--- config.mk ---
export PLATFORM = ihp-sg13g2
export DESIGN_NAME = set_hit_counter
export DESIGN_NICKNAME = d
export VERILOG_FILES = /design/src/rtl/set_hit_counter.sv
export SDC_FILE = /design/constraint.sdc
export NUM_CORES = 1
export LEC_CHECK = 0
export ABC_AREA = 0
export BUFFER_PORTS_ARGS = -buffer_cell sg13g2_buf_2
export CORE_MARGIN = 25
export CORE_UTILIZATION = 46
export DETAILED_ROUTE_END_ITERATION = 8
export PLACE_DENSITY = 0.75
export SETUP_SLACK_MARGIN = 0.2
export SLEW_MARGIN = 20
export SYNTH_ARGS = -nofsm -noshare
export SYNTH_HDL_FRONTEND = slang
export SYNTH_SLANG_ARGS = --single-unit
--- constraint.sdc ---
create_clock -name clk -period 0.9 [get_ports clk]
set_input_delay 0.045 -clock clk [delete_from_list [all_inputs] [get_ports clk]]
set_output_delay 0.045 -clock clk [all_outputs]
set_load 0.02 [all_outputs]
--- src/rtl/set_hit_counter.sv ---
// set_hit_counter: scores a stream of candidates against a configurable set-membership
// predicate and accumulates a saturating per-run hit count with a completion pulse.
module set_hit_counter #(
  parameter int NSETS = 3,
  parameter int CNT_W = 8,
  parameter int K_W   = 4
) (
  input  logic             clk,
  input  logic             rst,
  input  logic             start_i,
  input  logic [2:0]       mode_i,
  input  logic [NSETS-1:0] mask_i,
  input  logic [K_W-1:0]   k_i,
  input  logic             valid_i,
  input  logic [NSETS-1:0] covered_i,
  input  logic             last_i,
  output logic             ready_o,
  output logic             hit_o,
  output logic             hit_valid_o,
  output logic [CNT_W-1:0] count_o,
  output logic             ovf_o,
  output logic             busy_o,
  output logic             done_o
);

  // state | meaning
  // IDLE  | waiting for start_i, count held from previous run
  // RUN   | accepting candidates
  // FLUSH | last candidate in the stage register being scored
  // DONE  | count final, one-cycle done pulse
  typedef enum logic [1:0] {S_IDLE, S_RUN, S_FLUSH, S_DONE} state_t;

  localparam logic [2:0] M_ANY     = 3'd0;
  localparam logic [2:0] M_ALL     = 3'd1;
  localparam logic [2:0] M_PARITY  = 3'd2;
  localparam logic [2:0] M_EXACT   = 3'd3;
  localparam logic [2:0] M_ATLEAST = 3'd4;

  localparam logic [CNT_W-1:0] CNT_MAX = '1;
  localparam logic [CNT_W-1:0] CNT_ONE = CNT_W'(1);

  state_t r_state;
  state_t w_state_nxt;

  logic [2:0]       r_mode;
  logic [NSETS-1:0] r_mask;
  logic [K_W-1:0]   r_k;
  logic             r_hit;
  logic             r_hit_valid;
  logic [CNT_W-1:0] r_count;
  logic             r_ovf;

  logic             w_start;
  logic             w_accept;
  logic             w_hit;
  logic [NSETS-1:0] w_masked;
  logic [K_W-1:0]   w_pop;

  assign w_masked = covered_i & r_mask;

  // K_W is wide enough to hold NSETS, so the popcount cannot wrap
  always_comb begin
    w_pop = '0;
    for (int i = 0; i < NSETS; i++) begin
      w_pop = w_pop + K_W'(w_masked[i]);
    end
  end

  always_comb begin
    w_hit = 1'b0;
    case (r_mode)
      M_ANY:     w_hit = |w_masked;
      M_ALL:     w_hit = (w_masked == r_mask) && (|r_mask);
      M_PARITY:  w_hit = ^w_masked;
      M_EXACT:   w_hit = (w_pop == r_k);
      M_ATLEAST: w_hit = (w_pop >= r_k);
      default:   w_hit = 1'b0;
    endcase
  end

  always_comb begin
    w_state_nxt = r_state;
    w_start     = 1'b0;
    ready_o     = 1'b0;
    busy_o      = 1'b0;
    done_o      = 1'b0;
    case (r_state)
      S_IDLE: begin
        if (start_i) begin
          w_start     = 1'b1;
          w_state_nxt = S_RUN;
        end
      end
      S_RUN: begin
        ready_o = 1'b1;
        busy_o  = 1'b1;
        if (valid_i && last_i) begin
          w_state_nxt = S_FLUSH;
        end
      end
      S_FLUSH: begin
        busy_o      = 1'b1;
        w_state_nxt = S_DONE;
      end
      S_DONE: begin
        done_o = 1'b1;
        if (start_i) begin
          w_start     = 1'b1;
          w_state_nxt = S_RUN;
        end else begin
          w_state_nxt = S_IDLE;
        end
      end
      default: w_state_nxt = S_IDLE;
    endcase
  end

  assign w_accept = valid_i & ready_o;

  always_ff @(posedge clk or posedge rst) begin
    if (rst) begin
      r_state <= S_IDLE;
    end else begin
      r_state <= w_state_nxt;
    end
  end

  always_ff @(posedge clk or posedge rst) begin
    if (rst) begin
      r_mode <= '0;
      r_mask <= '0;
      r_k    <= '0;
    end else if (w_start) begin
      r_mode <= mode_i;
      r_mask <= mask_i;
      r_k    <= k_i;
    end
  end

  always_ff @(posedge clk or posedge rst) begin
    if (rst) begin
      r_hit       <= 1'b0;
      r_hit_valid <= 1'b0;
    end else begin
      r_hit_valid <= w_accept;
      if (w_accept) begin
        r_hit <= w_hit;
      end
    end
  end

  // The count trails the hit stage by one cycle; no hit is in flight when a start is taken.
  always_ff @(posedge clk or posedge rst) begin
    if (rst) begin
      r_count <= '0;
      r_ovf   <= 1'b0;
    end else if (w_start) begin
      r_count <= '0;
      r_ovf   <= 1'b0;
    end else if (r_hit_valid && r_hit) begin
      if (r_count == CNT_MAX) begin
        r_ovf <= 1'b1;
      end else begin
        r_count <= r_count + CNT_ONE;
      end
    end
  end

  assign hit_o       = r_hit;
  assign hit_valid_o = r_hit_valid;
  assign count_o     = r_count;
  assign ovf_o       = r_ovf;

endmodule

==> reports/metrics.csv, run 1 <==
metric;value;unit
outcome;finished, violations left;
violations;negative setup slack;
fin_ws;-0.186;ns
dr.pass1.iters;4;
start_util;49.6;%
synth_compound_area_share;9.10;%
place.port_buffers;31;
crit_family;simple AND/OR/NAND/NOR gates;
fp-row-count;17;
ys_types;27;
wl_metal4;305;um
root_buffer;buf_2;
grt_usage;5.40;%
cp_num_buf_inv;2;
design_area;0.00334;mm2
placedCellCount;170;
tap_cells;0;
syn_area_per_cell;18.0;um2
leakagePower;97.8;nW
grt_max_degree;9;
clk_pin_slew;0.07;ns
clockBufferDepth;2;
cpMostUsedCell;buf_2;
grt_first_pass_wirelength;8180;um
power.total;3.93;mW
vias_per_cell;6.08;
grt_overflow;0;
synth_mux_area_share;8.35;%
min_path_type;input port to register;
htree_levels;2;
holdPathEnd;r_k[2];
cpMaxStageDelayCell;dfrbpq_2;
vias;1253;
drt_wl_total;5760;um
ys_ff_latch;23;
dp_hpwl;3700;um
path_max_fanout;6;
fin_crit;1.09;ns
postSynthCellCount;121;
placed_area;0.00263;mm2
die_h;119;um
mostFrequentLayoutCell;buf_2;
maxSlewHeadroom;90.1;%
drive_above_1_share;42.2;%
crit_type;register to register;
cts_tree;done;
place.gp.congestion;0.501;
nFillCells;175;
diodes;0;
start_kind;register;
stdcell_count;206;
r2r-end;count_o[6];
ios;32;
grt_setup_unrepaired;true;
postRouteAntennaNets;0;
finClkSkew;0.00855;ns
dieWidth;119;um
antenna_found_initial;0;
p_per_area;1180;mW/mm2
fin_crit_sh;121;%
numCtsBuffers;5;
synth_comb_area_leader;simple AND/OR/NAND/NOR gates;
cp_slowest_stage_delay;0.21;ns
final_cell_mix;38 x buf_2, 19 x buf_1, 18 x buf_8;
synth_top_area_share;51.8;%
yosys_warnings;1;
peakVddDrop;7.28;mV
dr_wl_metal3;2250;um
dpl_worst_slack;-0.0530;ns
drv_fanout;0;
drc;0;
ff2ff_setup_slack;-0.19;ns
postLayoutCoreUtil;76.2;%
finalSetupViolCount;10;
worstMarginPinSlew;0.249;ns
path_cells;buf_2, nand3_1, buf_2, nor4_1, xnor2_1, nor2_1;
dieArea;0.0141;mm2
syn-cell-area;0.00217;mm2
drt_iter0_drc;203;
cts.sinks;23;
yosysTopAreaCell;dfrbpq_1;
synthTopCellsByArea;dfrbpq_1 52%, mux2_1 8.3%, xnor2_1 5.3%;
rr_startpoint;count_o[0];
worstPathArrival;1.17;ns
endpoint_kind;register;
yosys.area_share.simple;22.0;%
maxCapViolCount;0;
grt_pass1_vias;1235;
fmax;921;MHz
min_path_cells;2;
slew_violations;0;
clk_latency;0.21;ns
area_delta_synth_final;53.5;%
hold_viol;0;
core_area;0.00438;mm2
routedWlPerCell;28.0;um
crit_required;0.99;ns
synth-xor-area-share;6.01;%
fin_nets;223;
rr_worst_depth;6;
wl_metal2;3200;um
yosysSeqAreaShare;51.8;%
hold_start;k_i[2];
syn_nets;139;
==> state kept, by name, summed over array words and instances, names as in the netlist <==
register     count
count_o          8
r_k              4
r_mask           3
r_mode           3
r_state          2
hit_o            1
hit_valid_o      1
ovf_o            1
==> cells by family (layout without fill, tap and decap cells) <==
family          after synthesis  in the layout
compound gates               18             18
buf+inv                       9             94
flops                        23             23
mux                          10             10
simple gates                 52             52
xor+xnor                      9              9
==> metrics by stage <==
stage	hold WS (ns)	TNS [ns]
3_5_place_dp	0.217	-0.287
5_1_grt	-0.000421	-1.50
3_3_place_gp	0.193	-0.0293
4_1_cts	0.000619	-0.263
6_report	0.0233	-1.11
2_1_floorplan	0.125	0
==> final cells by class <==
type	count	area (um2)	share of cell area, %
flip-flops and latches	23	1150	34.4
multi-input cells	89	1070	32.0
repair buffers	78	1010	30.2
clock buffers	7	59.9	1.79
inverters	8	45.4	1.36
clock inverters	1	5.44	0.163
==> where the power goes <==
group,switching (mW),internal (mW)
Combinational,0.656,0.885
Clock,0.229,0.139
Sequential,0.189,1.83
Total,1.07,2.86
==> how the worst max path moves through the flow <==
stage                       endpoint  cells past startpoint        from  slack (ns)
after floorplan           count_o[1]                      5  count_o[3]        0.01
after global placement         hit_o                      5   r_mask[0]       -0.03
after detailed placement  count_o[1]                      5  count_o[0]       -0.05
after CTS                 count_o[2]                      6  count_o[1]       -0.04
after global routing      count_o[6]                      6  count_o[0]       -0.26
final                     count_o[6]                      6  count_o[0]       -0.19
==> timing repair <==
item	in CTS	in global routing
endpoints found under the hold margin	2	7
pin swaps	12	13
resized for setup	31	19
hold buffers	2	7
setup buffers	14	5
endpoints found under the setup margin	28	34
==> cells in the mapped netlist (all sizes together) <==
| cell | instances |
|---|---|
| nor2b | 6 |
| nor3 | 5 |
| nand2 | 8 |
| a21oi | 6 |
| mux2 | 10 |
| nand2b | 2 |
| nand3 | 3 |
| dfrbpq | 23 |
| nand4 | 3 |
| and2 | 2 |
| nor4 | 4 |
| buf | 1 |
| and3 | 2 |
| a221oi | 3 |
| xor2 | 1 |
| xnor2 | 8 |
| and4 | 1 |
| inv | 8 |
| o21ai | 3 |
| or3 | 1 |
| a22oi | 2 |
| nand3b | 1 |
| a21o | 4 |
| nor2 | 14 |
==> metal layers <==
metal	global-route usage, %	share of wire (%)	up-vias
Metal4	0	5.3	0
Metal2	15.2	56	593
Metal3	7.40	39	50
Metal5	0	0	-
Metal1	-	-	610
No activity file was read; power rests on OpenSTA's default activity.
==> run 2, diff against run 1 <==
--- a/config.mk
+++ b/config.mk
@@ -10,7 +10,7 @@
 export CORE_MARGIN = 25
 export CORE_UTILIZATION = 46
 export DETAILED_ROUTE_END_ITERATION = 8
-export PLACE_DENSITY = 0.75
+export PLACE_DENSITY = 0.74
 export SETUP_SLACK_MARGIN = 0.2
 export SLEW_MARGIN = 20
 export SYNTH_ARGS = -nofsm -noshare
==> run 2 against run 1 <==
Clock power up 2%. The run still ends with negative setup slack unresolved. Sequential power about the same. Critical path depth unchanged. Sequential share of layout area up 0.67 points. Cell count up 0.49%. Setup slack better by 0.078 ns. Wire length down 7.3%.
==> reports/metrics.csv, run 2 (synthesized netlist as in run 1, its figures left out) <==
metric;value;unit
min_path_type;input port to register;
outcome;finished, violations left;
dieWidth;119;um
postRouteAntennaNets;0;
fp-row-count;17;
largest_register_ffs;8;
clk_latency;0.21;ns
place.gp.congestion;0.510;
rr_worst_depth;6;
top_layer_used;Metal4;
grt_first_pass_wirelength;7830;um
grt_overflow;0;
crit_type;register to register;
endpoint_kind;register;
rr_startpoint;count_o[6];
min_path_cells;2;
finalSetupViolCount;9;
holdPathEnd;r_mask[1];
fin_crit;1.01;ns
grt_max_degree;9;
maxCapViolCount;0;
start_util;49.6;%
vias;1237;
clk_pin_slew;0.08;ns
path_max_fanout;2;
p_per_area;1200;mW/mm2
hold_viol;0;
fin_crit_sh;112;%
start_kind;register;
vias_per_cell;5.98;
drv_fanout;0;
wl_metal4;146;um
fin_ws;-0.108;ns
stdcell_count;207;
routedWlPerCell;25.8;um
placedCellCount;172;
crit_required;0.98;ns
nFillCells;186;
drc;0;
antenna_found_initial;0;
peakVddDrop;10.5;mV
dpl_worst_slack;-0.0117;ns
slew_violations;0;
diodes;0;
placed_area;0.00264;mm2
clockBufferDepth;2;
maxSlewHeadroom;90.9;%
violations;negative setup slack;
ios;32;
dr_wl_metal3;2200;um
die_h;119;um
fin_nets;224;
cts.sinks;23;
core_area;0.00438;mm2
root_buffer;buf_2;
finClkSkew;0.0162;ns
tap_cells;0;
design_area;0.00327;mm2
numCtsBuffers;5;
grt_pass1_vias;1176;
wl_metal2;2990;um
grt_usage;5.12;%
worstPathArrival;1.09;ns
drive_above_1_share;42.5;%
ff2ff_setup_slack;-0.11;ns
leakagePower;97.5;nW
dp_hpwl;3580;um
dr.pass1.iters;4;
area_delta_synth_final;50.6;%
grt_setup_unrepaired;true;
cts_tree;done;
hold_start;mask_i[1];
htree_levels;2;
whs;0.0284;ns
worstMarginPinSlew;0.229;ns
fmax;992;MHz
r2r-end;count_o[6];
mostFrequentLayoutCell;buf_2;
drt_iter0_drc;112;
final_cell_mix;41 x buf_2, 25 x buf_1, 14 x buf_8;
dieArea;0.0141;mm2
drt_wl_total;5340;um
place.port_buffers;31;
## run 2: changes by cell type in the layout (fill, tap and decap cells not counted), sizes merged
| cell | change |
|---|---|
| buf | +4 |
| dlygate4sd3 | -3 |
## run 2: repair_timing
action,in CTS,in global routing
gates resized for setup,24,19
endpoints found under the hold margin,1,5
pin swaps,18,10
cloned,0,0
setup endpoints to repair,26,31
setup buffers,11,10
hold buffers,1,5
## run 2: power by group
group | switching, mW | total [mW] | internal [mW]
combinational | 0.659 | 1.53 | 0.867
clock | 0.236 | 0.376 | 0.140
sequential | 0.194 | 2.03 | 1.83
## run 2: through the flow
| step | power, mW | setup TNS (ns) | utilization (%) |
|---|---|---|---|
| finish | 3.93 | -0.684 | 74.7 |
| global route | 4.12 | -1.47 | 74.7 |
| CTS | 3.69 | -0.0973 | 68.1 |
| detailed placement | 3.08 | -0.0161 | 60.3 |
| global placement | 3.04 | -0.00915 | 60.3 |
| floorplan | 2.70 | 0 | - |
## run 2: worst max-delay path by stage
stage	end	from
2_1_floorplan	count_o[1]	count_o[3]
3_3_place_gp	hit_o	r_mask[1]
3_5_place_dp	hit_o	r_mask[1]
4_1_cts	count_o[2]	count_o[6]
5_1_grt	count_o[1]	count_o[6]
6_report	count_o[6]	count_o[6]
## run 2: cell type report
| class | count | area (um2) | share of cell area [%] |
|---|---|---|---|
| flip-flops and latches | 23 | 1150 | 35.1 |
| multi-input cells | 89 | 1090 | 33.3 |
| repair buffers | 79 | 922 | 28.2 |
| clock buffers | 7 | 59.9 | 1.83 |
| inverters | 8 | 49.0 | 1.50 |
| clock inverters | 1 | 5.44 | 0.166 |
## run 2: worst max-delay path, stage by stage (launching register included)
cell and delay (ns):
dfrbpq_2 0.20, nand4_1 0.19, nor3_2 0.17, buf_2 0.14
nor4_2 0.04, xnor2_1 0.09, nor2_1 0.06
## run 2: layer usage
metal,up-vias,global-route usage (%)
Metal5,-,0
Metal3,38,7.70
Metal4,0,0
Metal2,585,13.5
Metal1,614,-
==> run 3, diff against run 2 <==
--- a/config.mk
+++ b/config.mk
@@ -7,12 +7,16 @@
 export LEC_CHECK = 0
 export ABC_AREA = 0
 export BUFFER_PORTS_ARGS = -buffer_cell sg13g2_buf_2
+export CELL_PAD_IN_SITES_DETAIL_PLACEMENT = 1
+export CELL_PAD_IN_SITES_GLOBAL_PLACEMENT = 2
+export CORE_ASPECT_RATIO = 1.5
 export CORE_MARGIN = 25
-export CORE_UTILIZATION = 46
+export CORE_UTILIZATION = 32
 export DETAILED_ROUTE_END_ITERATION = 8
-export PLACE_DENSITY = 0.74
+export PLACE_DENSITY_LB_ADDON = 0.1
 export SETUP_SLACK_MARGIN = 0.2
 export SLEW_MARGIN = 20
 export SYNTH_ARGS = -nofsm -noshare
 export SYNTH_HDL_FRONTEND = slang
 export SYNTH_SLANG_ARGS = --single-unit
+export TNS_END_PERCENT = 20
==> run 3 against run 2 <==
The run still ends with negative setup slack unresolved. Cell area shrank 9.1%. Cell count shrank 3.9%. Largest cell class unchanged. Worst hold slack gained 0.0013 ns.
==> reports/metrics.csv, run 3 (synthesized netlist as in run 1, its figures left out) <==
metric;value;unit
start_util;33.1;%
drv_fanout;0;
fin_crit;0.929;ns
placedCellCount;184;
area_delta_synth_final;36.9;%
finalSetupViolCount;6;
maxSlewHeadroom;91.3;%
min_path_cells;2;
grt_overflow;0;
dr.pass1.iters;4;
numCtsBuffers;5;
die_h;151;um
fin_nets;216;
grt_usage;4.22;%
wl_metal4;47;um
whs;0.0297;ns
leakagePower;220;nW
start_kind;register;
htree_levels;2;
path_max_fanout;4;
violations;negative setup slack;
fin_crit_sh;103;%
drive_above_1_share;34.2;%
largest_register_ffs;8;
outcome;finished, violations left;
antenna_found_initial;0;
cts_tree;done;
wl_metal2;3360;um
root_buffer;buf_4;
clockBufferDepth;2;
routedWlPerCell;26.2;um
peakVddDrop;10.0;mV
crit_type;register to register;
rr_startpoint;count_o[3];
drt_iter0_drc;69;
clk_latency;0.20;ns
worstMarginPinSlew;0.219;ns
worstPathArrival;1.01;ns
final_cell_mix;36 x buf_2, 30 x buf_1, 12 x nor2_1, 12 x dfrbpq_2, 11 x dfrbpq_1;
mostFrequentLayoutCell;buf_2;
dp_hpwl;4260;um
dieWidth;117;um
ios;32;
grt_setup_unrepaired;true;
stdcell_count;199;
hold_start;mode_i[0];
holdPathEnd;r_mode[0];
dieArea;0.0177;mm2
fin_ws;-0.0292;ns
tap_cells;0;
dpl_worst_slack;-0.0651;ns
maxCapViolCount;0;
min_path_type;input port to register;
grt_pass1_vias;1169;
p_per_area;1270;mW/mm2
drc;0;
ff2ff_setup_slack;-0.03;ns
power.total;3.77;mW
timing.setup.tns;-0.108;ns
hold_viol;0;
vias_per_cell;5.57;
clk_pin_slew;0.05;ns
finClkSkew;0.00691;ns
grt_first_pass_wirelength;7910;um
r2r-end;count_o[4];
fmax;1080;MHz
diodes;0;
vias;1108;
drt_wl_total;5210;um
placed_area;0.00271;mm2
place.port_buffers;31;
rr_worst_depth;6;
slew_violations;0;
place.gp.congestion;0.503;
core_area;0.00656;mm2
grt_max_degree;9;
dr_wl_metal3;1800;um
postRouteAntennaNets;0;
fp-row-count;26;
postLayoutCoreUtil;45.4;%
design_area;0.00298;mm2
endpoint_kind;register;
cts.sinks;23;
crit_required;0.98;ns
[run 3: changes by cell type in the layout (fill, tap and decap cells not counted), moves of 2 or more]
| cell | change |
|---|---|
| a21oi_1 | +2 |
| nor3_2 | -3 |
| buf_1 | +5 |
| dlygate4sd3_1 | -5 |
| nor4_1 | +3 |
| nand2_2 | -2 |
| buf_4 | +6 |
| buf_8 | -9 |
| nand2_1 | +2 |
| nor3_1 | +3 |
| buf_2 | -5 |
| nor4_2 | -3 |
| a21oi_2 | -2 |
[run 3: what timing repair did]
| item | 4_1_cts | 5_1_grt |
|---|---|---|
| setup buffers | 5 | 1 |
| pin swaps | 13 | 6 |
| endpoints found under the hold margin | 0 | 1 |
| gates resized for setup | 12 | 7 |
| setup endpoints to repair | 25 | 27 |
| hold buffers | 0 | 1 |
[run 3: per-layer routing]
metal   track usage [%]  up-vias  part of all wire [%]
Metal1                -      597                     -
Metal2             12.7      494                    64
Metal3             5.27       15                    35
Metal4                0        2                  0.90
Metal5                0        -                  0.19
[run 3: worst max-delay path by stage]
stage | cells after the start | slack [ns] | start | end
global route | 6 | -0.12 | count_o[3] | count_o[5]
CTS | 6 | -0.02 | count_o[5] | count_o[4]
detailed placement | 5 | -0.07 | count_o[0] | count_o[1]
finish | 6 | -0.03 | count_o[3] | count_o[4]
floorplan | 5 | 0.01 | count_o[3] | count_o[1]
global placement | 5 | -0.05 | count_o[5] | ovf_o
[run 3: worst max-delay path: stages, from the launching register on]
cell,delay (ns)
dfrbpq_2,0.19
nand3_1,0.14
nor3_2,0.13
buf_2,0.13
nor4_1,0.06
xnor2_1,0.11
nor2_1,0.05
[run 3: final cells by class]
| cell class | count | area (um2) |
|---|---|---|
| fill | 471 | 3580 |
| sequential | 23 | 1150 |
| multi-input combinational | 89 | 1010 |
| timing repair buffer | 71 | 679 |
| clock buffer | 7 | 87.1 |
| inverter | 8 | 43.5 |
| clock inverter | 1 | 5.44 |
[run 3: power breakdown]
group	internal, mW	total (mW)	switching [mW]
clock	0.234	0.483	0.249
sequential	1.84	2.06	0.213
combinational	0.680	1.23	0.547
total	2.76	3.77	1.01
